[src/rtl/com_pkg.sv]
// com_pkg: shared ASCII constants, state encodings and hex helpers for com_regbridge
package com_pkg;

    localparam logic [7:0] CH_S  = 8'h53;
    localparam logic [7:0] CH_R  = 8'h52;
    localparam logic [7:0] CH_D  = 8'h44;
    localparam logic [7:0] CH_K  = 8'h4B;
    localparam logic [7:0] CH_LF = 8'h0A;

    typedef enum logic [1:0] {RX_IDLE, RX_WCH, RX_WDAT, RX_RCH} rx_state_t;
    typedef enum logic {TX_IDLE, TX_SEND} tx_state_t;
    typedef enum logic {FR_DATA, FR_ACK} frame_t;

    // {valid, nibble}; accepts 0-9, A-F, a-f
    function automatic logic [4:0] hex2nib(input logic [7:0] c);
        return (c >= 8'h30 && c <= 8'h39) ? {1'b1, c[3:0]} :
               ((c >= 8'h41 && c <= 8'h46) || (c >= 8'h61 && c <= 8'h66)) ? {1'b1, c[3:0] + 4'd9} :
               5'd0;
    endfunction

    // uppercase hex character for a nibble
    function automatic logic [7:0] nib2hex(input logic [3:0] n);
        return n < 4'd10 ? {4'h3, n} : 8'h37 + {4'h0, n};
    endfunction

endpackage

[src/rtl/com_tx_framer.sv]
// com_tx_framer: serialises one D or K frame into characters and drives the uart_tx handshake
module com_tx_framer
    import com_pkg::*;
#(
    parameter int DW = 8
) (
    input  logic          CLK,
    input  logic          RST,
    input  logic          valid,
    output logic          ready,
    input  frame_t        ftype,
    input  logic [3:0]    chan,
    input  logic [DW-1:0] value,
    input  logic          tx_busy,
    output logic          tx_start,
    output logic [7:0]    tx_data
);
    localparam int ND = DW / 4;
    localparam logic [3:0] DAT_LAST = 4'(ND + 2);

    tx_state_t     st;
    frame_t        ty;
    logic [3:0]    ch, idx;
    logic [DW-1:0] sr;
    logic [7:0]    cur;
    logic          last;

    assign ready = st == TX_IDLE;

    // character at the current position: lead letter, channel digit, value digits, LF
    always_comb begin
        cur  = idx == 4'd0 ? (ty == FR_ACK ? CH_K : CH_D) :
               idx == 4'd1 ? nib2hex(ch) :
               (ty == FR_DATA && idx < DAT_LAST) ? nib2hex(sr[DW-1 -: 4]) : CH_LF;
        last = idx == (ty == FR_ACK ? 4'd2 : DAT_LAST);
    end

    // one character per start/busy handshake; value digits shift out MSB-first
    always_ff @(posedge CLK) begin
        if (RST) begin
            st       <= TX_IDLE;
            ty       <= FR_DATA;
            ch       <= 4'd0;
            idx      <= 4'd0;
            sr       <= '0;
            tx_start <= 1'b0;
            tx_data  <= 8'd0;
        end else if (st == TX_IDLE) begin
            if (valid) begin
                st  <= TX_SEND;
                ty  <= ftype;
                ch  <= chan;
                sr  <= value;
                idx <= 4'd0;
            end
        end else if (!tx_busy && !tx_start) begin
            tx_start <= 1'b1;
            tx_data  <= cur;
        end else if (tx_busy && tx_start) begin
            tx_start <= 1'b0;
            idx      <= idx + 4'd1;
            if (idx >= 4'd2) sr <= sr << 4;
            if (last) st <= TX_IDLE;
        end
    end

endmodule

[src/rtl/uart_rx.sv]
// uart_rx: 8N1 receiver, one-cycle rx_ready with rx_data; not reset, idles on a high line
module uart_rx #(
    parameter int CLK_FREQ = 12_000_000,
    parameter int BAUD     = 115200
) (
    input  logic       CLK,
    input  logic       RX,
    output logic       rx_ready,
    output logic [7:0] rx_data
);
    localparam int DIV = CLK_FREQ / BAUD;

    logic [1:0]  syn_n;
    logic        rxb, act;
    logic [15:0] cnt;
    logic [3:0]  bits;

    assign rxb = ~syn_n[1];

    // synchronise the line (stored inverted so power-up reads idle), then sample each bit mid-period
    always_ff @(posedge CLK) begin
        syn_n    <= {syn_n[0], ~RX};
        rx_ready <= 1'b0;
        if (!act) begin
            if (!rxb) begin
                act  <= 1'b1;
                cnt  <= 16'(DIV / 2);
                bits <= 4'd0;
            end
        end else if (cnt != 16'(DIV - 1)) begin
            cnt <= cnt + 16'd1;
        end else begin
            cnt  <= 16'd0;
            bits <= bits + 4'd1;
            if (bits == 4'd0 && rxb) act <= 1'b0;
            else if (bits == 4'd9) begin
                act      <= 1'b0;
                rx_ready <= rxb;
            end else if (bits != 4'd0) rx_data <= {rxb, rx_data[7:1]};
        end
    end

endmodule

[src/rtl/uart_tx.sv]
// uart_tx: 8N1 transmitter, accepts tx_start while idle and holds tx_busy until the stop bit ends
module uart_tx #(
    parameter int CLK_FREQ = 12_000_000,
    parameter int BAUD     = 115200
) (
    input  logic       CLK,
    input  logic       tx_start,
    input  logic [7:0] tx_data,
    output logic       TX,
    output logic       tx_busy
);
    localparam int DIV = CLK_FREQ / BAUD;

    logic [9:0]  sh;
    logic [15:0] cnt;
    logic [3:0]  bits;

    assign TX = tx_busy ? sh[0] : 1'b1;

    // load start/data/stop on an idle start request, then shift one bit per baud period
    always_ff @(posedge CLK) begin
        if (!tx_busy) begin
            if (tx_start) begin
                tx_busy <= 1'b1;
                sh      <= {1'b1, tx_data, 1'b0};
                cnt     <= 16'd0;
                bits    <= 4'd0;
            end
        end else if (cnt != 16'(DIV - 1)) begin
            cnt <= cnt + 16'd1;
        end else begin
            cnt  <= 16'd0;
            sh   <= {1'b1, sh[9:1]};
            bits <= bits + 4'd1;
            if (bits == 4'd9) tx_busy <= 1'b0;
        end
    end

endmodule

[src/rtl/com_regbridge.sv]
// com_regbridge: ASCII-hex UART bridge; host writes/reads NCHAN registers of DW bits, DATA_OUT changes auto-reported
// Optional: define COMREGBRIDGE_ACK_EN to answer each accepted write with "K<ch>\n"
module com_regbridge
    import com_pkg::*;
#(
    parameter int CLK_FREQ = 12_000_000,
    parameter int BAUD     = 115200,
    parameter int NCHAN    = 4,
    parameter int DW       = 8
) (
    input  logic                CLK,
    input  logic                RST,
    input  logic                RX,
    output logic                TX,
    output logic [NCHAN*DW-1:0] DATA_IN,
    output logic [NCHAN-1:0]    WR_STB,
    input  logic [NCHAN*DW-1:0] DATA_OUT
);
    localparam int ND = DW / 4;
    localparam logic [3:0] WLAST = 4'(ND - 1);

    logic          rx_ready, tx_start, tx_busy, fr_ready, accept;
    logic [7:0]    rx_data, tx_data;
    rx_state_t     rx_st;
    logic [3:0]    wch, cnt, rr, hn;
    logic          hv, wr_fire, rd_fire;
    logic [DW-1:0] acc, acc_n;
    logic [NCHAN-1:0] rd_pend, chg;
    logic [DW-1:0] shadow [NCHAN];
    logic          hi_v, lo_v, sel_v;
    logic [3:0]    hi_k, lo_k, sel_k;
    frame_t        sel_t;
    logic [DW-1:0] sel_val;

    uart_rx #(.CLK_FREQ(CLK_FREQ), .BAUD(BAUD)) u_rx (
        .CLK(CLK), .RX(RX), .rx_ready(rx_ready), .rx_data(rx_data)
    );

    uart_tx #(.CLK_FREQ(CLK_FREQ), .BAUD(BAUD)) u_tx (
        .CLK(CLK), .tx_start(tx_start), .tx_data(tx_data), .TX(TX), .tx_busy(tx_busy)
    );

    com_tx_framer #(.DW(DW)) u_framer (
        .CLK(CLK), .RST(RST), .valid(sel_v), .ready(fr_ready), .ftype(sel_t), .chan(sel_k),
        .value(sel_val), .tx_busy(tx_busy), .tx_start(tx_start), .tx_data(tx_data)
    );

    assign {hv, hn} = hex2nib(rx_data);
    assign acc_n    = (acc << 4) | DW'(hn);
    assign wr_fire  = rx_ready && rx_st == RX_WDAT && hv && cnt == WLAST;
    assign rd_fire  = rx_ready && rx_st == RX_RCH && hv;
    assign accept   = sel_v && fr_ready;

    // command parser, advanced only on received characters; S/R always restart a command
    always_ff @(posedge CLK) begin
        if (RST) begin
            rx_st <= RX_IDLE;
            wch   <= 4'd0;
            cnt   <= 4'd0;
            acc   <= '0;
        end else if (rx_ready) begin
            if (rx_data == CH_S) rx_st <= RX_WCH;
            else if (rx_data == CH_R) rx_st <= RX_RCH;
            else if (!hv) rx_st <= RX_IDLE;
            else begin
                case (rx_st)
                    RX_WCH: begin
                        rx_st <= RX_WDAT;
                        wch   <= hn;
                        cnt   <= 4'd0;
                        acc   <= '0;
                    end
                    RX_WDAT: begin
                        acc   <= acc_n;
                        cnt   <= cnt + 4'd1;
                        rx_st <= cnt == WLAST ? RX_IDLE : RX_WDAT;
                    end
                    default: rx_st <= RX_IDLE;
                endcase
            end
        end
    end

    // a completed write lands with its strobe; channels beyond NCHAN match no slot and vanish
    always_ff @(posedge CLK) begin
        if (RST) begin
            DATA_IN <= '0;
            WR_STB  <= '0;
        end else begin
            for (int k = 0; k < NCHAN; k++) begin
                WR_STB[k] <= wr_fire && wch == 4'(k);
                if (wr_fire && wch == 4'(k)) DATA_IN[k*DW +: DW] <= acc_n;
            end
        end
    end

    // a channel differs from what the host last saw
    always_comb begin
        chg = '0;
        for (int k = 0; k < NCHAN; k++) chg[k] = DATA_OUT[k*DW +: DW] != shadow[k];
    end

`ifdef COMREGBRIDGE_ACK_EN
    logic [NCHAN-1:0] ack_pend;

    // acks owed for accepted writes; a new write wins over a same-cycle clear
    always_ff @(posedge CLK) begin
        if (RST) ack_pend <= '0;
        else begin
            for (int k = 0; k < NCHAN; k++) begin
                if (accept && sel_t == FR_ACK && sel_k == 4'(k)) ack_pend[k] <= 1'b0;
                if (wr_fire && wch == 4'(k)) ack_pend[k] <= 1'b1;
            end
        end
    end
`endif

    // pick the next frame: acks, then reads (lowest channel), then changes round-robin from rr
    always_comb begin
        hi_v = 1'b0;
        lo_v = 1'b0;
        hi_k = 4'd0;
        lo_k = 4'd0;
        for (int k = NCHAN - 1; k >= 0; k--) begin
            if (chg[k] && 4'(k) >= rr) begin
                hi_v = 1'b1;
                hi_k = 4'(k);
            end
            if (chg[k] && 4'(k) < rr) begin
                lo_v = 1'b1;
                lo_k = 4'(k);
            end
        end
        sel_t = FR_DATA;
        sel_v = |rd_pend || hi_v || lo_v;
        sel_k = hi_v ? hi_k : lo_k;
        for (int k = NCHAN - 1; k >= 0; k--) if (rd_pend[k]) sel_k = 4'(k);
`ifdef COMREGBRIDGE_ACK_EN
        if (|ack_pend) begin
            sel_t = FR_ACK;
            sel_v = 1'b1;
        end
        for (int k = NCHAN - 1; k >= 0; k--) if (ack_pend[k]) sel_k = 4'(k);
`endif
        sel_val = '0;
        for (int k = 0; k < NCHAN; k++) if (sel_k == 4'(k)) sel_val = DATA_OUT[k*DW +: DW];
    end

    // a sent data frame becomes the host's view of that channel and satisfies any pending read
    always_ff @(posedge CLK) begin
        if (RST) begin
            rd_pend <= '0;
            rr      <= 4'd0;
            for (int k = 0; k < NCHAN; k++) shadow[k] <= '0;
        end else begin
            for (int k = 0; k < NCHAN; k++) begin
                if (accept && sel_t == FR_DATA && sel_k == 4'(k)) begin
                    shadow[k]  <= sel_val;
                    rd_pend[k] <= 1'b0;
                    rr         <= k == NCHAN - 1 ? 4'd0 : 4'(k + 1);
                end
                if (rd_fire && hn == 4'(k)) rd_pend[k] <= 1'b1;
            end
        end
    end

endmodule

[config.mk]
export PLATFORM = ihp-sg13g2
export DESIGN_NAME = com_regbridge
export DESIGN_NICKNAME = d
export VERILOG_FILES = /design/src/rtl/com_pkg.sv /design/src/rtl/com_tx_framer.sv /design/src/rtl/uart_rx.sv /design/src/rtl/uart_tx.sv /design/src/rtl/com_regbridge.sv
export SDC_FILE = /design/constraint.sdc
export NUM_CORES = 1
export LEC_CHECK = 0
export BUFFER_PORTS_ARGS = -buffer_cell sg13g2_buf_2
export CAP_MARGIN = 20
export CORE_MARGIN = 25
export CORE_UTILIZATION = 50
export CTS_CLUSTER_DIAMETER = 50
export DETAILED_ROUTE_END_ITERATION = 16
export GPL_TIMING_DRIVEN = 0
export PLACE_DENSITY = 0.74
export SLEW_MARGIN = 20
export SYNTH_ARGS = -nofsm -noshare
export SYNTH_HDL_FRONTEND = slang
export SYNTH_SLANG_ARGS = --single-unit
[constraint.sdc]
create_clock -name CLK -period 3.4 [get_ports CLK]
set_clock_uncertainty 0.15 [all_clocks]
set_input_delay 0.17 -clock CLK [delete_from_list [all_inputs] [get_ports CLK]]
set_output_delay 0.17 -clock CLK [all_outputs]
set_load 0.02 [all_outputs]
[ihp-sg13g2_excerpts/config.mk]
# From ihp-sg13g2/config.mk (excerpt)
# The design's config.mk overrides what is set with ?=.
export DONT_USE_CELLS += \
sg13g2_lgcp_1 \
sg13g2_sighold \
sg13g2_slgcp_1 \
sg13g2_dfrbp_2
export IO_PLACER_V ?= Metal2
export IO_PLACER_H ?= Metal3
export CORE_MARGIN ?= 17.5
export PLACE_DENSITY ?= 0.65
export MIN_ROUTING_LAYER    ?= Metal2
export MAX_ROUTING_LAYER    ?= Metal5
[ihp-sg13g2_excerpts/tech.lef]
# From ihp-sg13g2/lef/sg13g2_tech.lef (excerpt)
LAYER Metal1
  TYPE ROUTING ;
  DIRECTION HORIZONTAL ;
  PITCH 0.42 ;
  WIDTH 0.16 ;
END Metal1
LAYER Metal2
  TYPE ROUTING ;
  DIRECTION VERTICAL ;
  PITCH 0.48 ;
  WIDTH 0.20 ;
END Metal2
LAYER Metal3
  TYPE ROUTING ;
  DIRECTION HORIZONTAL ;
  PITCH 0.42 ;
  WIDTH 0.20 ;
END Metal3
LAYER Metal4
  TYPE ROUTING ;
  DIRECTION VERTICAL ;
  PITCH 0.48 ;
  WIDTH 0.20 ;
END Metal4
LAYER Metal5
  TYPE ROUTING ;
  DIRECTION HORIZONTAL ;
  PITCH 0.42 ;
  WIDTH 0.20 ;
END Metal5
# From ihp-sg13g2/lef/sg13g2_stdcell.lef (excerpt)
SITE CoreSite
  CLASS CORE ;
  SIZE 0.48 BY 3.78 ;
END CoreSite
[ihp-sg13g2_excerpts/setRC.tcl]
# From ihp-sg13g2/setRC.tcl (excerpt)
# Resistance in kohm and capacitance in pF, per um of wire. Final timing uses extracted values instead.
set_layer_rc -layer Metal2 -resistance 2.53519E-03 -capacitance 1.69121E-04
set_layer_rc -layer Metal3 -resistance 1.54329E-03 -capacitance 1.82832E-04
set_layer_rc -layer Metal4 -resistance 6.31424E-04 -capacitance 1.66454E-04
set_layer_rc -layer Metal5 -resistance 6.84051E-04 -capacitance 8.57431E-05
set_wire_rc -signal -resistance 2.07259E-03 -capacitance 1.73072E-04
set_wire_rc -clock -resistance 2.48603E-03 -capacitance 1.44812E-04
[ihp-sg13g2_excerpts/cells.lib]
/* Excerpt of the cell library that the flow read, with its values unchanged. Cells: for some kinds
   of gate, the type with the most instances after synthesis of the first run. Some cells of the
   worst setup path after synthesis of the first run are included. Some of that path's arcs have
   their delay table, with only the index points near the path's slews and loads. Everything else is
   left out. */
/* ihp-sg13g2/lib/sg13g2_stdcell_typ_1p20V_25C.lib */
library (sg13g2_stdcell_typ_1p20V_25C) {
  delay_model : table_lookup;
  capacitive_load_unit (1,pf);
  leakage_power_unit : "1pW";
  time_unit : "1ns";
  voltage_unit : "1V";
  nom_temperature : 25;
  nom_voltage : 1.2;
  operating_conditions (sg13g2_stdcell_typ_1p20V_25C) {
    process : 1;
    temperature : 25;
    voltage : 1.2;
  }
  lu_table_template (TIMING_DELAY_7x7ds1) {
    variable_1 : input_net_transition;
    variable_2 : total_output_net_capacitance;
  }
  cell (sg13g2_a21oi_1) {
    area : 9.072;
    cell_leakage_power : 114.477;
    pin (Y) {
      direction : "output";
      function : "!((A1*A2)+B1)";
    }
    pin (A1) {
      direction : "input";
      capacitance : 0.00301392;
      rise_capacitance : 0.00298592;
      fall_capacitance : 0.00304192;
    }
    pin (A2) {
      direction : "input";
      capacitance : 0.00304949;
      rise_capacitance : 0.00309582;
      fall_capacitance : 0.00300316;
    }
    pin (B1) {
      direction : "input";
      capacitance : 0.00287829;
      rise_capacitance : 0.0029488;
      fall_capacitance : 0.00280779;
    }
  }
  cell (sg13g2_and3_1) {
    area : 12.7008;
    pin (X) {
      direction : "output";
      function : "(A*B*C)";
      timing () {
        related_pin : "C";
        timing_sense : positive_unate;
        timing_type : combinational;
        cell_rise (TIMING_DELAY_7x7ds1) {
          index_1 ("0.0186, 0.0966");
          index_2 ("0.001, 0.0234");
          values ( \
            "0.102966, 0.178324", \
            "0.132, 0.208011" \
          );
        }
      }
    }
    pin (A) {
      direction : "input";
      capacitance : 0.00253572;
      rise_capacitance : 0.0025286;
      fall_capacitance : 0.00254283;
    }
    pin (B) {
      direction : "input";
      capacitance : 0.00251441;
      rise_capacitance : 0.00255653;
      fall_capacitance : 0.00247229;
    }
    pin (C) {
      direction : "input";
      capacitance : 0.00252248;
      rise_capacitance : 0.00257661;
      fall_capacitance : 0.00246835;
    }
  }
  cell (sg13g2_buf_2) {
    area : 9.072;
    pin (X) {
      direction : "output";
      function : "A";
      timing () {
        related_pin : "A";
        timing_sense : positive_unate;
        timing_type : combinational;
        cell_fall (TIMING_DELAY_7x7ds1) {
          index_1 ("0.0186, 0.0966");
          index_2 ("0.001, 0.0468");
          values ( \
            "0.0610477, 0.122568", \
            "0.0973287, 0.160149" \
          );
        }
      }
    }
    pin (A) {
      direction : "input";
      capacitance : 0.00261926;
      rise_capacitance : 0.002663;
      fall_capacitance : 0.00257552;
    }
  }
  cell (sg13g2_dfrbpq_1) {
    area : 48.9888;
    cell_leakage_power : 510.516;
    pin (Q) {
      direction : "output";
      function : "IQ";
      timing () {
        related_pin : "CLK";
        timing_sense : non_unate;
        timing_type : rising_edge;
        cell_rise (TIMING_DELAY_7x7ds1) {
          index_1 ("0.0186, 0.0966");
          index_2 ("0.001, 0.0234");
          values ( \
            "0.156312, 0.221556", \
            "0.193883, 0.259702" \
          );
        }
      }
    }
    pin (CLK) {
      direction : "input";
      capacitance : 0.00276968;
      rise_capacitance : 0.00296935;
      fall_capacitance : 0.00253673;
    }
    pin (D) {
      direction : "input";
      capacitance : 0.00141962;
      rise_capacitance : 0.00140953;
      fall_capacitance : 0.00142972;
    }
    pin (RESET_B) {
      direction : "input";
      capacitance : 0.00508666;
      rise_capacitance : 0.00509659;
      fall_capacitance : 0.00507838;
    }
    ff (IQ,IQN) {
      clear : "RESET_B'";
      clocked_on : "CLK";
      next_state : "D";
    }
  }
  cell (sg13g2_inv_1) {
    area : 5.4432;
    cell_leakage_power : 63.0032;
    pin (Y) {
      direction : "output";
      function : "!(A)";
    }
    pin (A) {
      direction : "input";
      capacitance : 0.00286745;
      rise_capacitance : 0.0029192;
      fall_capacitance : 0.00281571;
    }
  }
  cell (sg13g2_nand2_1) {
    area : 7.2576;
    cell_leakage_power : 81.2456;
    pin (Y) {
      direction : "output";
      function : "!(A*B)";
    }
    pin (A) {
      direction : "input";
      capacitance : 0.00288593;
      rise_capacitance : 0.00292764;
      fall_capacitance : 0.00284422;
    }
    pin (B) {
      direction : "input";
      capacitance : 0.00297812;
      rise_capacitance : 0.00309603;
      fall_capacitance : 0.0028602;
    }
  }
  cell (sg13g2_nand2b_1) {
    area : 9.072;
    pin (Y) {
      direction : "output";
      function : "!(!A_N*B)";
      timing () {
        related_pin : "A_N";
        timing_sense : positive_unate;
        timing_type : combinational;
        cell_rise (TIMING_DELAY_7x7ds1) {
          index_1 ("0.0186, 0.0966, 0.174");
          index_2 ("0.001, 0.0234");
          values ( \
            "0.0520899, 0.117563", \
            "0.0854411, 0.151485", \
            "0.106475, 0.173123" \
          );
        }
      }
    }
    pin (A_N) {
      direction : "input";
      capacitance : 0.00224218;
      rise_capacitance : 0.0022721;
      fall_capacitance : 0.00221226;
    }
    pin (B) {
      direction : "input";
      capacitance : 0.00302537;
      rise_capacitance : 0.00314371;
      fall_capacitance : 0.00290704;
    }
  }
  cell (sg13g2_o21ai_1) {
    area : 9.072;
    cell_leakage_power : 126.64;
    pin (Y) {
      direction : "output";
      function : "!((A1+A2)*B1)";
    }
    pin (A1) {
      direction : "input";
      capacitance : 0.00337155;
      rise_capacitance : 0.00346418;
      fall_capacitance : 0.00327892;
    }
    pin (A2) {
      direction : "input";
      capacitance : 0.0033406;
      rise_capacitance : 0.00352754;
      fall_capacitance : 0.00315366;
    }
    pin (B1) {
      direction : "input";
      capacitance : 0.00320963;
      rise_capacitance : 0.00329962;
      fall_capacitance : 0.00311964;
    }
  }
}
Word level (Yosys, flattened, before mapping)

Memory sizes are Yosys's and may differ from the RTL's.
Index checks and enable logic that the tools add are counted.

Flip-flop bits (word level): 145
Bits in writable memories: 32
Memories kept: 1

Memories:

| name   | words | width | read ports | clocked after memory_dff | write ports | line                | text |
|---|---|---|---|---|---|---|---|
| shadow | 4     | 8     | 4          | 0                        | 4           | com_regbridge.sv:29 | `logic [DW-1:0] shadow [NCHAN];` |

$add $sub $neg: 9
Order comparisons: 18
Eq/ne operators: 30
Multiplexer cells: 109
Bitwise logic cells: 14
Reduce and logical (&&, ||, !) cells: 66

Operators with widths:

| operator              | count |
|---|---|
| $mux 8                | 18 |
| $mux 16               | 6 |
| $mux 4                | 21 |
| $mux 1                | 47 |
| $add 16x1->16 const B | 2 |
| $logic_and 1x1->1     | 32 |
| $ne 16x7->1 const B   | 2 |
| $ne 8x8->1            | 4 |
| $mux 10               | 3 |
| $eq 4x2->1 const B    | 6 |
| $eq 4x1->1 const B    | 5 |
| $logic_not 4->1       | 5 |
| $mux 2                | 9 |
| $reduce_bool 2->1     | 9 |
| $add 4x1->4 const B   | 4 |
| $eq 8x7->1 const B    | 2 |
| $ge 8x7->1 const B    | 2 |
| $le 8x7->1 const B    | 2 |
| $pmux 4 s2            | 2 |
| $reduce_and 5->1      | 3 |
| $add 6x4->7 const A   | 2 |
| $mux 5                | 2 |
| $ne 2x2->1 const B    | 5 |
| $reduce_and 2->1      | 5 |
| 26 further kinds      | 48 |

Longest topological paths before layout

Gate-level depths: netlist of the first run.
An unclocked memory read counts as a cell.

Depth in word-level cells: 19
Mapped depth: 13

Cells and area by module

Synthesis of the first run repeated with hierarchy kept, for this count alone.

Cells, all modules: 1103
Area total of the unflattened synthesis: 17575.4 um^2

By module, submodules not included:

| module        | instances | cells an instance | area an instance (um^2) |
|---|---|---|---|
| com_regbridge | 1         | 558               | 8710.6 |
| uart_tx       | 1         | 229               | 3405.5 |
| uart_rx       | 1         | 143               | 2754.2 |
| com_tx_framer | 1         | 173               | 2705.2 |

Worst setup path after synthesis of the first run

OpenSTA, ideal clock, no wires.

Path kind: reg-to-reg
Start point: reg u_rx.rx_data[6]
End point: reg DATA_IN[21]
Data arrival time: 1508 ps
Slack: 1613 ps
Stages on the path, launching flop included: 14
Path buffers: 5
Path through: dfrbpq_1 -> inv_2 -> or4_1 -> buf_2 -> o21ai_1 -> and2_1 -> buf_8 -> and3_1 -> buf_4 -> and3_1 -> buf_4 -> buf_4 -> nand2b_1 -> a21oi_1

Longest elaborated chain between the ends: 8

Ends and longest elaborated chain:

| what                                            | line                | text |
|---|---|---|
| start: declaration                              | uart_rx.sv:9        | `output logic [7:0] rx_data` |
| start signal: assignment                        | uart_rx.sv:39       | `end else if (bits != 4'd0) rx_data <= {rxb, rx_data[7:1]};` |
| $ge 8x7->1 / $le 8x7->1 (equally long branches) | com_pkg.sv:17       | `((c >= 8'h41 && c <= 8'h46) \|\| (c >= 8'h61 && c <= 8'h66)) ? {1'b1, c[3:0] + 4'd9} :` |
| $logic_and 1x1->1                               | com_pkg.sv:17       |  |
| $logic_or 1x1->1                                | com_pkg.sv:17       |  |
| $mux 5                                          | com_pkg.sv:17       |  |
| $mux 5 (*)                                      | com_pkg.sv:16       | `return (c >= 8'h30 && c <= 8'h39) ? {1'b1, c[3:0]} :` |
| $logic_and 1x1->1 (*) (2 in a row)              | com_regbridge.sv:50 | `assign wr_fire = rx_ready && rx_st == RX_WDAT && hv && cnt == WLAST;` |
| $logic_and 1x1->1 (*)                           | com_regbridge.sv:92 | `if (wr_fire && wch == 4'(k)) DATA_IN[k*DW +: DW] <= acc_n;` |
| end signal: indexed assignment                  | com_regbridge.sv:92 |  |
| end: declaration                                | com_regbridge.sv:15 | `output logic [NCHAN*DW-1:0] DATA_IN,` |

Every way passes the cells marked *; elsewhere a longest branch is shown, timed or not.
A chain may end at the register's enable or synchronous reset.

Use of the excerpt's cells after synthesis of the first run

Instances and area:

| library cell                  | count | area of all instances (um^2) |
|---|---|---|
| dfrbpq_1                      | 172   | 8426.1 |
| o21ai_1                       | 112   | 1016.1 |
| nand2_1                       | 102   | 740.3 |
| inv_1                         | 83    | 451.8 |
| a21oi_1                       | 72    | 653.2 |
| nand2b_1                      | 35    | 317.5 |
| buf_2                         | 13    | 117.9 |
| and3_1                        | 8     | 101.6 |
| types not in the excerpt (28) | 453   | 4999.6 |
| all cells                     | 1050  | 16824.0 |

Worst setup path after synthesis of the first run, arc by arc

OpenSTA, ideal clock, no wires.

Path kind: reg-to-reg
Launch clock arrival: 0.0000 ns

Arc by arc:

| library cell | timing arc | edges        | slew at the input (ns) | fanout | load (pF) | cell delay (ns) |
|---|---|---|---|---|---|---|
| dfrbpq_1     | CLK -> Q   | rise -> rise | 0.0000                 | 4      | 0.0149    | 0.1876 |
| inv_2        | A -> Y     | rise -> fall | 0.0704                 | 3      | 0.0089    | 0.0411 |
| or4_1        | A -> X     | fall -> fall | 0.0286                 | 1      | 0.0026    | 0.1958 |
| buf_2        | A -> X     | fall -> fall | 0.0408                 | 4      | 0.0124    | 0.0868 |
| o21ai_1      | A1 -> Y    | fall -> rise | 0.0330                 | 4      | 0.0117    | 0.1474 |
| and2_1       | A -> X     | rise -> rise | 0.1513                 | 1      | 0.0087    | 0.1376 |
| buf_8        | A -> X     | rise -> rise | 0.0522                 | 7      | 0.0204    | 0.0798 |
| and3_1       | A -> X     | rise -> rise | 0.0252                 | 1      | 0.0039    | 0.1023 |
| buf_4        | A -> X     | rise -> rise | 0.0395                 | 6      | 0.0164    | 0.0947 |
| and3_1       | C -> X     | rise -> rise | 0.0346                 | 1      | 0.0039    | 0.1186 |
| buf_4        | A -> X     | rise -> rise | 0.0373                 | 7      | 0.0175    | 0.0944 |
| buf_4        | A -> X     | rise -> rise | 0.0355                 | 10     | 0.0293    | 0.1031 |
| nand2b_1     | A_N -> Y   | rise -> rise | 0.0466                 | 1      | 0.0030    | 0.0699 |
| a21oi_1      | A1 -> Y    | rise -> fall | 0.0387                 | 1      | 0.0014    | 0.0489 |

Data arrival time: 1.5079 ns
Data required time: 3.1206 ns
Slack: 1.6127 ns

==> summary.txt, run 1 <==
Logic synthesis
  • Largest family of logic cells by synthesized area: simple AND/OR/NAND/NOR gates
  • Post-synthesis sequential area ratio: 0.5008
  • Synth Flop Type: dfrbpq_1
  • Top cell type's share of synthesized area: 0.5008
  • Compound-Gate Fraction of Synth Area: 0.1424
  • Synth Warn #: 1
  • Synth area leaders: dfrbpq_1, o21ai_1, nand2_1
  • Flop and latch count out of synthesis: approximately 170
  • Post-synth top cells: dfrbpq_1, o21ai_1, nand2_1
  • Mean Syn Cell Area: between 15 and 20 um2
  • Yosys cell types: 36
  • Synth area leader: dfrbpq_1
  • Xor/xnor share of the synthesized area: 0.03969
  • Post-synthesis mux area share: 0.03020
  • Top-count cell post-synth: dfrbpq_1
  • Synthesized instance count: between 1000 and 1500
  • Synthesized area: ~17000 um2
  • Post-synthesis simple-gate area fraction: 0.2088

Run
  • Max cap viols: 0

STA
  • Final Setup Violations: 0
  • Hold WS: 0.04517 ns
  • Max Slew Vio Count: 0
  • Tmin final: around 2.5 ns
  • Max_slew headroom: 0.8586
  • FMAX: 399.9 MHz
  • Final Hold Fails: 0
  • Worst-margin pin slew: 0.3546 ns
  • RSZ-0062 raised after global routing: false
  • Max-fanout violation count: 1
  • Post-route clock period utilization: 0.7354
  • Setup TNS: 0 ns

Worst setup path
  • CP Data Arrival Time: ~2.6 ns
  • CP max FO: 8
  • Critical path type: input port to flip-flop
  • End point of the critical path: shadow[1][7]
  • Worst R2R End: shadow[1][7]
  • Worst setup path startpoint: DATA_OUT[6]
  • Reg2reg start: shadow[0][6]
  • Req. time, crit path: between 3 and 4 ns
  • R2r worst-path depth: 13
  • Setup crit start kind: input port
  • CP endpoint kind: flip-flop
  • R2r setup slk: 0.94 ns

Drt
  • Routed WL: roughly 31 mm
  • Post-route antenna net violation count: 0
  • DR DRC count: 0
  • Vias per inst: roughly 5.6
  • Via count: 7967
  • Drt wl/cell: roughly 22 um
  • Initial drt markers: 420
  • Drt pass-1 iters: 5

Clock tree
  • Root buffer cell: buf_8
  • Cts bufs inserted: 49
  • CTS tree: done
  • CTS sink count: approximately 170
  • Post-CTS Resized: 0
  • Skew-Pair Late Insertion Delay: 0.37 ns
  • H-tree levels: 5
  • Reg clk slew, reported paths: about 0.030 ns
  • Max Root-Sink Buffers: 3

GRT
  • Vias in the first global route: approximately 8000
  • Largest net degree at the start of global routing: 17
  • Global-route wire length before repair: 50.72 mm
  • Grt ovf: 0
  • Total track usage: 0.07768
  • Initial antenna violation count: 0

Placement
  • Placed cell areas: roughly 19000 um2
  • IO buf count: 70
  • GPL Wtd Cong: 0.5252
  • Detailed placement HPWL: 23.33 mm

Run status
  • Violated checks: fanout limit
  • Outcome: finished with violations

Final layout
  • Final instance area: between 20000 and 25000 um2
  • Area Growth Syn to Fin: 25.49%
  • N_diodes: 0
  • Share of layout cells above drive strength 1: 0.1226
  • Final core occ: 0.6363
  • Final net count: approximately 1500

Floorplanning
  • Initial Utilization: 0.5071
  • Row cnt: between 40 and 50
  • DIE HEIGHT: approximately 230 um
  • Core area: ~33000 um2
  • Top Ports: 72
  • Tap cells: 0
  • Die Span X: roughly 230 um
  • Total die area: ~54000 um2

Min path
  • HP Class: flip-flop to flip-flop

Power and ir drop
  • Peak VDD IR: 4.666 mV
  • Final Power: approximately 5.7 mW
  • Power per cell area: approximately 270 nW/um2
  • Leakage: about 880 nW
-- layout make-up --
class                   count  area (um2)
plain buffers              89       847.3
clock buffers              49        1504
clock inverters            12       65.32
fillers                  1689       12070
inverters                  84       459.0
multi-input cells         704        7085
flip-flops and latches    172        8426
tie cells                 172        1248
repair buffers            145        1479
-- cells in the final DEF, fill, tap and decap left out, drive strengths merged, types with 24 or more instances in the layout --
master and count:
a21oi 80, dfrbpq 172, nand2 111, nor2 54
o21ai 112, buf 250, dlygate4sd3 33, nand3 48
tiehi 172, mux2 28, nand2b 35, a22oi 24
inv 96, nor3 36
-- critical path, cell delays in order --
cell and delay [ns]:
dlygate4sd3_1 0.36, buf_2 0.09, xnor2_1 0.09, nand4_1 0.28, or2_1 0.20, a221oi_1 0.16
a221oi_1 0.11, buf_2 0.13, a21oi_1 0.11, buf_4 0.13, buf_1 0.23, buf_8 0.14
buf_1 0.17, nand3_1 0.14, o21ai_1 0.07
-- timing repair --
action / 4_1_cts / 5_1_grt
endpoints found under the setup margin: 0 / 0
setup buffers: 0 / 0
hold buffers: 33 / 0
hold endpoints to repair: 41 / 0
-- registers in the layout (all words and copies together) (netlist names), 4 cells and up --
name,count
u_tx.cnt,16
u_rx.bits,4
DATA_IN,32
shadow,32
u_framer.idx,4
u_rx.cnt,16
wch,4
u_tx.bits,4
u_framer.sr,8
acc,4
cnt,4
WR_STB,4
u_rx.rx_data,8
u_tx.sh,9
u_framer.tx_data,6
rd_pend,4
-- logic make-up (layout without fill, tap and decap cells) --
logic type	after synthesis	in the layout
flops	172	172
xor+xnor	46	46
buf+inv	173	379
simple gates	387	387
compound gates	243	243
mux	28	28
other cells	1	172
-- power by group --
| part | internal (mW) | switching (mW) |
|---|---|---|
| registers | 2.98 | 0.0808 |
| logic | 0.271 | 0.344 |
| clock network | 1.41 | 0.665 |
| total | 4.66 | 1.09 |
-- through the flow --
step                      std cells  worst slack [ns]
after floorplan                1221             1.613
after global placement         1291             1.346
after detailed placement       1333            0.9958
after CTS                      1427            0.9978
after global routing           1427            0.7262
final                          1427            0.8997
-- worst min path at each step --
stage	slack, ns	to	startpoint	cells past startpoint
after floorplan	0.03	u_rx.syn_n[1]	u_rx.syn_n[0]	0
after global placement	0.03	u_rx.syn_n[1]	u_rx.syn_n[0]	0
after detailed placement	0.03	u_rx.syn_n[1]	u_rx.syn_n[0]	0
after CTS	0.04	rr[0]	RST	4
after global routing	0.05	u_rx.syn_n[1]	u_rx.syn_n[0]	0
final	0.05	u_rx.syn_n[1]	u_rx.syn_n[0]	0
-- per-layer routing --
metal   up-vias  routed length, um  track usage  part of all wire
Metal1     4254                  -            -                 -
Metal5        -                  0            0                 0
Metal2     3561              17020       0.2007              0.54
Metal3      152              13590       0.1186              0.43
Metal4        0                881   0.00007987             0.028
Power figures use the tool's default switching activity.
==> run 2, diff against run 1 <==
- PLACE_DENSITY: 0.74 -> 0.77
- clock period: 3.4 -> 2.2 ns (I/O delays scaled with it)
==> summary.txt, run 2 (same netlist as run 1, synthesis figures left out) <==
STA
  • Final Setup Violations: 0
  • Post-route clock period utilization: 0.9513
  • FMAX: around 480 MHz
  • Max-fanout violation count: 1
  • Max Slew Vio Count: 0
  • Setup WS post-layout: 0.1071 ns
  • Max_slew headroom: 0.8727
  • Setup TNS: 0 ns
  • Hold WS: between 0.05 and 0.06 ns
  • Final Hold Fails: 0
  • Tmin final: 2.093 ns
  • Worst-margin pin slew: around 0.32 ns

Final layout
  • Fill cells: ~1600
  • Area Growth Syn to Fin: 27.04%
  • N_diodes: 0
  • Multi-input logic area: approximately 7100 um2
  • Final net count: between 1000 and 1500
  • Register Area: about 8400 um2
  • Share of layout cells above drive strength 1: 0.1306
  • Final instance area: between 20000 and 25000 um2
  • Top flop regs: DATA_IN (32), shadow (32)
  • Commonest non-fill, non-tap cells in the layout: dfrbpq_1, tiehi, o21ai_1, buf_1, nand2_1

Min path
  • HP Class: input port to flip-flop
  • HP Start: RX

Worst setup path
  • CP Data Arrival Time: between 2 and 2.5 ns
  • Crit path max-delay family: buffers and inverters
  • Critical path type: flip-flop to flip-flop
  • Reg2reg start: u_rx.rx_data[6]
  • Setup crit start kind: flip-flop
  • Cell mode on critical path: buf_4
  • Crit-path max cell delay: around 0.22 ns
  • Req. time, crit path: roughly 2.3 ns
  • R2r setup slk: 0.11 ns
  • CP max FO: 8
  • Critical Path, Cell by Cell: inv_2 -> or4_1 -> buf_2 -> o21ai_1 -> and2_1 -> buf_8 -> and3_1 -> buf_4 -> and3_1 -> buf_4 -> buf_4 -> buf_1 -> nand2_1 -> a21oi_1
  • CP endpoint kind: flip-flop
  • Worst setup path startpoint: u_rx.rx_data[6]
  • Critical-path top delay cell: dfrbpq_1
  • Crit path buf inv count: 7

Power and ir drop
  • Power per cell area: between 400 and 500 nW/um2
  • Reg power frac: 0.530
  • Internal: slightly above 7 mW
  • Clock power frac: 0.358
  • Leakage: approximately 870 nW
  • Switching share of total power: 0.1893
  • Gate power share: 0.112
  • Peak VDD IR: 5.944 mV
  • Final Power: 8.925 mW
  • Net Switching: between 1.5 and 2 mW

Clock tree
  • CTS sink count: 172
  • Cts bufs inserted: just under 50
  • Max Root-Sink Buffers: 3
  • Skew-Pair Late Insertion Delay: ~0.37 ns
  • CTS tree: done
  • Root buffer cell: buf_8
  • Reg clk slew, reported paths: roughly 0.030 ns
  • H-tree levels: 5

Drt
  • Via count: 8153
  • Vias per inst: around 5.6
  • Post-route antenna net violation count: 0
  • Drt wl/cell: ~22 um
  • DR DRC count: 0
  • Routed WL: 32.45 mm
  • Drt pass-1 iters: 5
  • Initial drt markers: 546

Floorplanning
  • Row cnt: 48
  • Core area: between 30000 and 40000 um2
  • Die Span X: ~230 um
  • DIE HEIGHT: ~230 um
  • Top Ports: a little over 70
  • Tap cells: 0
  • Initial Utilization: 0.5071
  • Total die area: between 50000 and 60000 um2

GRT
  • Global-route wire length before repair: between 50 and 60 mm
  • Grt ovf: 0
  • Largest net degree at the start of global routing: 17
  • Total track usage: 0.07771
  • Vias in the first global route: around 8100
  • Initial antenna violation count: 0

Run
  • Max cap viols: 0

Placement
  • GPL Wtd Cong: about 0.52
  • Placement Setup Slack: -0.1268 ns
  • Placed cell areas: 19010 um2
  • Detailed placement HPWL: 23.13 mm
  • IO buf count: 70

Run status
  • Outcome: finished with violations
  • Violated checks: fanout limit
-- run 2: area by class of cell --
cell class              count  share of cell area
inverters                  84             0.02148
plain buffers              89             0.03964
multi-input cells         704              0.3332
clock buffers              49             0.07037
flip-flops and latches    172              0.3942
clock inverters            12            0.003056
tie cells                 172             0.05840
repair buffers            165             0.07963
-- run 2: metal layers --
layer | wire length [um] | GRT usage
Metal2 | 17850 | 0.2016
Metal3 | 13330 | 0.1173
Metal4 | 1264 | 0.001038
Metal5 | 0 | 0
-- run 2: worst paths after layout --
path              endpoint  cells after the start
max reg2reg    DATA_IN[18]                     14
min          u_rx.syn_n[0]                      3
max            DATA_IN[18]                     14
min reg2reg  u_rx.syn_n[1]                      0
-- run 2: power groups by stage --
stage	clock network (mW)	logic [mW]	registers, mW
floorplan	0	0.679	4.73
global placement	0	0.835	4.76
detailed placement	0	0.893	4.77
CTS	3.23	0.941	4.73
global route	3.38	1.10	4.75
finish	3.20	0.999	4.73
-- run 2: tightest hold or removal path, cell delays in order --
cell and delay [ns]:
dlygate4sd3_1 0.35, buf_2 0.07, inv_1 0.02
-- run 2: what timing repair did --
action / CTS / global route
setup buffers: 4 / 15
hold endpoints to repair: 42 / 0
pin swaps: 3 / 12
hold buffers: 34 / 0
endpoints found under the setup margin: 9 / 59
resized for setup: 2 / 12
-- run 2: through the flow --
stage                     std cells  utilization
after floorplan                1221            -
after global placement         1291       0.5636
after detailed placement       1333       0.5728
after CTS                      1432       0.6381
after global routing           1447       0.6441
final                          1447       0.6441
==> run 3, diff against run 2 <==
- CORE_MARGIN: 25 -> 22
==> summary.txt, run 3 (same netlist as run 1, synthesis figures left out) <==
Run status
  • Outcome: finished with violations
  • Violated checks: fanout limit

Worst setup path
  • R2r setup slk: slightly above 0.1 ns
  • Critical-path top delay cell: dlygate4sd3_1
  • Critical path type: input port to flip-flop
  • Req. time, crit path: between 2 and 2.5 ns
  • R2r worst-path depth: 13
  • Crit-path max cell delay: ~0.37 ns
  • CP endpoint kind: flip-flop
  • Reg2reg start: shadow[0][7]
  • Worst setup path startpoint: DATA_OUT[14]
  • Setup crit start kind: input port
  • Crit path max-delay family: buffers and inverters
  • CP Data Arrival Time: 2.19 ns
  • Critical Path, Cell by Cell: dlygate4sd3_1 -> buf_2 -> xnor2_1 -> nand4_1 -> buf_4 -> o21ai_1 -> o21ai_1 -> a221oi_1 -> buf_2 -> buf_2 -> buf_1 -> mux2_1 -> a22oi_1 -> o21ai_1
  • CP max FO: 8
  • Crit path buf inv count: 6
  • Worst R2R End: shadow[3][0]

STA
  • FMAX: between 400 and 500 MHz
  • Max Slew Vio Count: 0
  • Worst-margin pin slew: roughly 0.32 ns
  • Max_slew headroom: 0.8706
  • Max-fanout violation count: 1
  • Tmin final: approximately 2.1 ns
  • Hold WS: roughly 0.043 ns
  • Setup TNS: 0 ns
  • Final Hold Fails: 0
  • Final Setup Violations: 0
  • Post-route clock period utilization: 0.9532

Floorplanning
  • Row cnt: 48
  • Initial Utilization: 0.5057
  • Core area: approximately 33000 um2
  • Tap cells: 0
  • DIE HEIGHT: between 200 and 250 um
  • Top Ports: between 70 and 80
  • Total die area: between 50000 and 60000 um2
  • Die Span X: roughly 230 um

GRT
  • Vias in the first global route: 8032
  • Total track usage: 0.08233
  • Initial antenna violation count: 0
  • Grt ovf: 0
  • Global-route wire length before repair: roughly 51 mm
  • Largest net degree at the start of global routing: 17

Drt
  • Drt wl/cell: 22.32 um
  • Metal2 wire length: about 18 mm
  • Vias per inst: 5.683
  • DR DRC count: 0
  • Metal4 routed WL: about 1.3 mm
  • Initial drt markers: 431
  • Routed WL: about 32 mm
  • Top routing layer in use: Metal5
  • Post-route antenna net violation count: 0
  • Via count: between 8000 and 9000
  • Metal3 wire len: roughly 13 mm
  • Drt pass-1 iters: 5

Final layout
  • Final instance area: roughly 21000 um2
  • Commonest non-fill, non-tap cells in the layout: tiehi, dfrbpq_1, o21ai_1, buf_1, nand2_1
  • Area Growth Syn to Fin: 26.85%
  • Share of layout cells above drive strength 1: 0.1322
  • Top flop regs: DATA_IN (32), shadow (32)
  • N_diodes: 0
  • Layout Cells excl Fill: 1445
  • Final net count: around 1500
  • Most common cell after layout, fill and taps aside: tiehi
  • Fill cells: about 1600

Power and ir drop
  • Peak VDD IR: 7.535 mV
  • Power per cell area: ~420 nW/um2
  • Leakage: slightly below 900 nW

Placement
  • Number of cells after detailed placement: 1333
  • Placed cell areas: 19010 um2
  • IO buf count: 70
  • Detailed placement HPWL: between 20 and 25 mm
  • GPL Wtd Cong: ~0.51

Clock tree
  • Root buffer cell: buf_8
  • Skew-Pair Late Insertion Delay: ~0.37 ns
  • CTS tree: done
  • Cts bufs inserted: 49
  • H-tree levels: 5
  • CTS sink count: 172
  • Max Root-Sink Buffers: 3
  • Reg clk slew, reported paths: about 0.03 ns

Run
  • Max cap viols: 0

Min path
  • HP Class: flip-flop to flip-flop
  • Worst Hold Endpoint: u_rx.syn_n[1]
  • Worst hold stages: 0
  • HP Start: u_rx.syn_n[0]
run 3: worst max-delay path by stage:
stage	endpoint	slack (ns)	cells past startpoint
global route	u_framer.sr[6]	-0.03	12
CTS	u_framer.sr[4]	0.003	11
detailed placement	DATA_IN[5]	-0.04	12
global placement	shadow[0][3]	0.21	12
floorplan	DATA_IN[21]	0.41	13
finish	u_framer.sr[6]	0.10	14
run 3: layout make-up:
type | instances | area [um2] | share of cell area
Buffer | 89 | 847.3 | 0.03970
Tie cell | 172 | 1248 | 0.05849
Sequential cell | 172 | 8428 | 0.3949
Clock buffer | 49 | 1504 | 0.07048
Timing Repair Buffer | 163 | 1689 | 0.07915
Multi-Input combinational cell | 704 | 7102 | 0.3327
Inverter | 84 | 459.0 | 0.02151
Clock inverter | 12 | 65.32 | 0.003060
run 3: per-layer routing:
metal	vias to the layer above	track usage
Metal1	4296	-
Metal2	3681	0.2191
Metal3	227	0.1211
Metal4	8	0.0004280
Metal5	-	0
run 3: where the power goes:
part / switching [mW] / internal (mW) / total (mW)
sequential: 0.125 / 4.61 / 4.73
combinational: 0.540 / 0.441 / 0.981
clock: 1.04 / 2.17 / 3.21
run 3: stage by stage:
step | power, mW | utilization | worst slack (ns)
floorplan | 5.407 | - | 0.4127
global placement | 5.589 | 0.5621 | 0.2091
detailed placement | 5.660 | 0.5713 | -0.03627
CTS | 8.921 | 0.6361 | 0.003137
global route | 9.229 | 0.6415 | -0.03096
finish | 8.925 | 0.6415 | 0.1029
run 3: what timing repair did:
action,CTS,global route
cloned,0,0
setup buffers,4,13
gates resized for setup,0,14
setup endpoints to repair,6,59
hold endpoints to repair,42,0
hold buffers,34,0
pin swaps,3,11
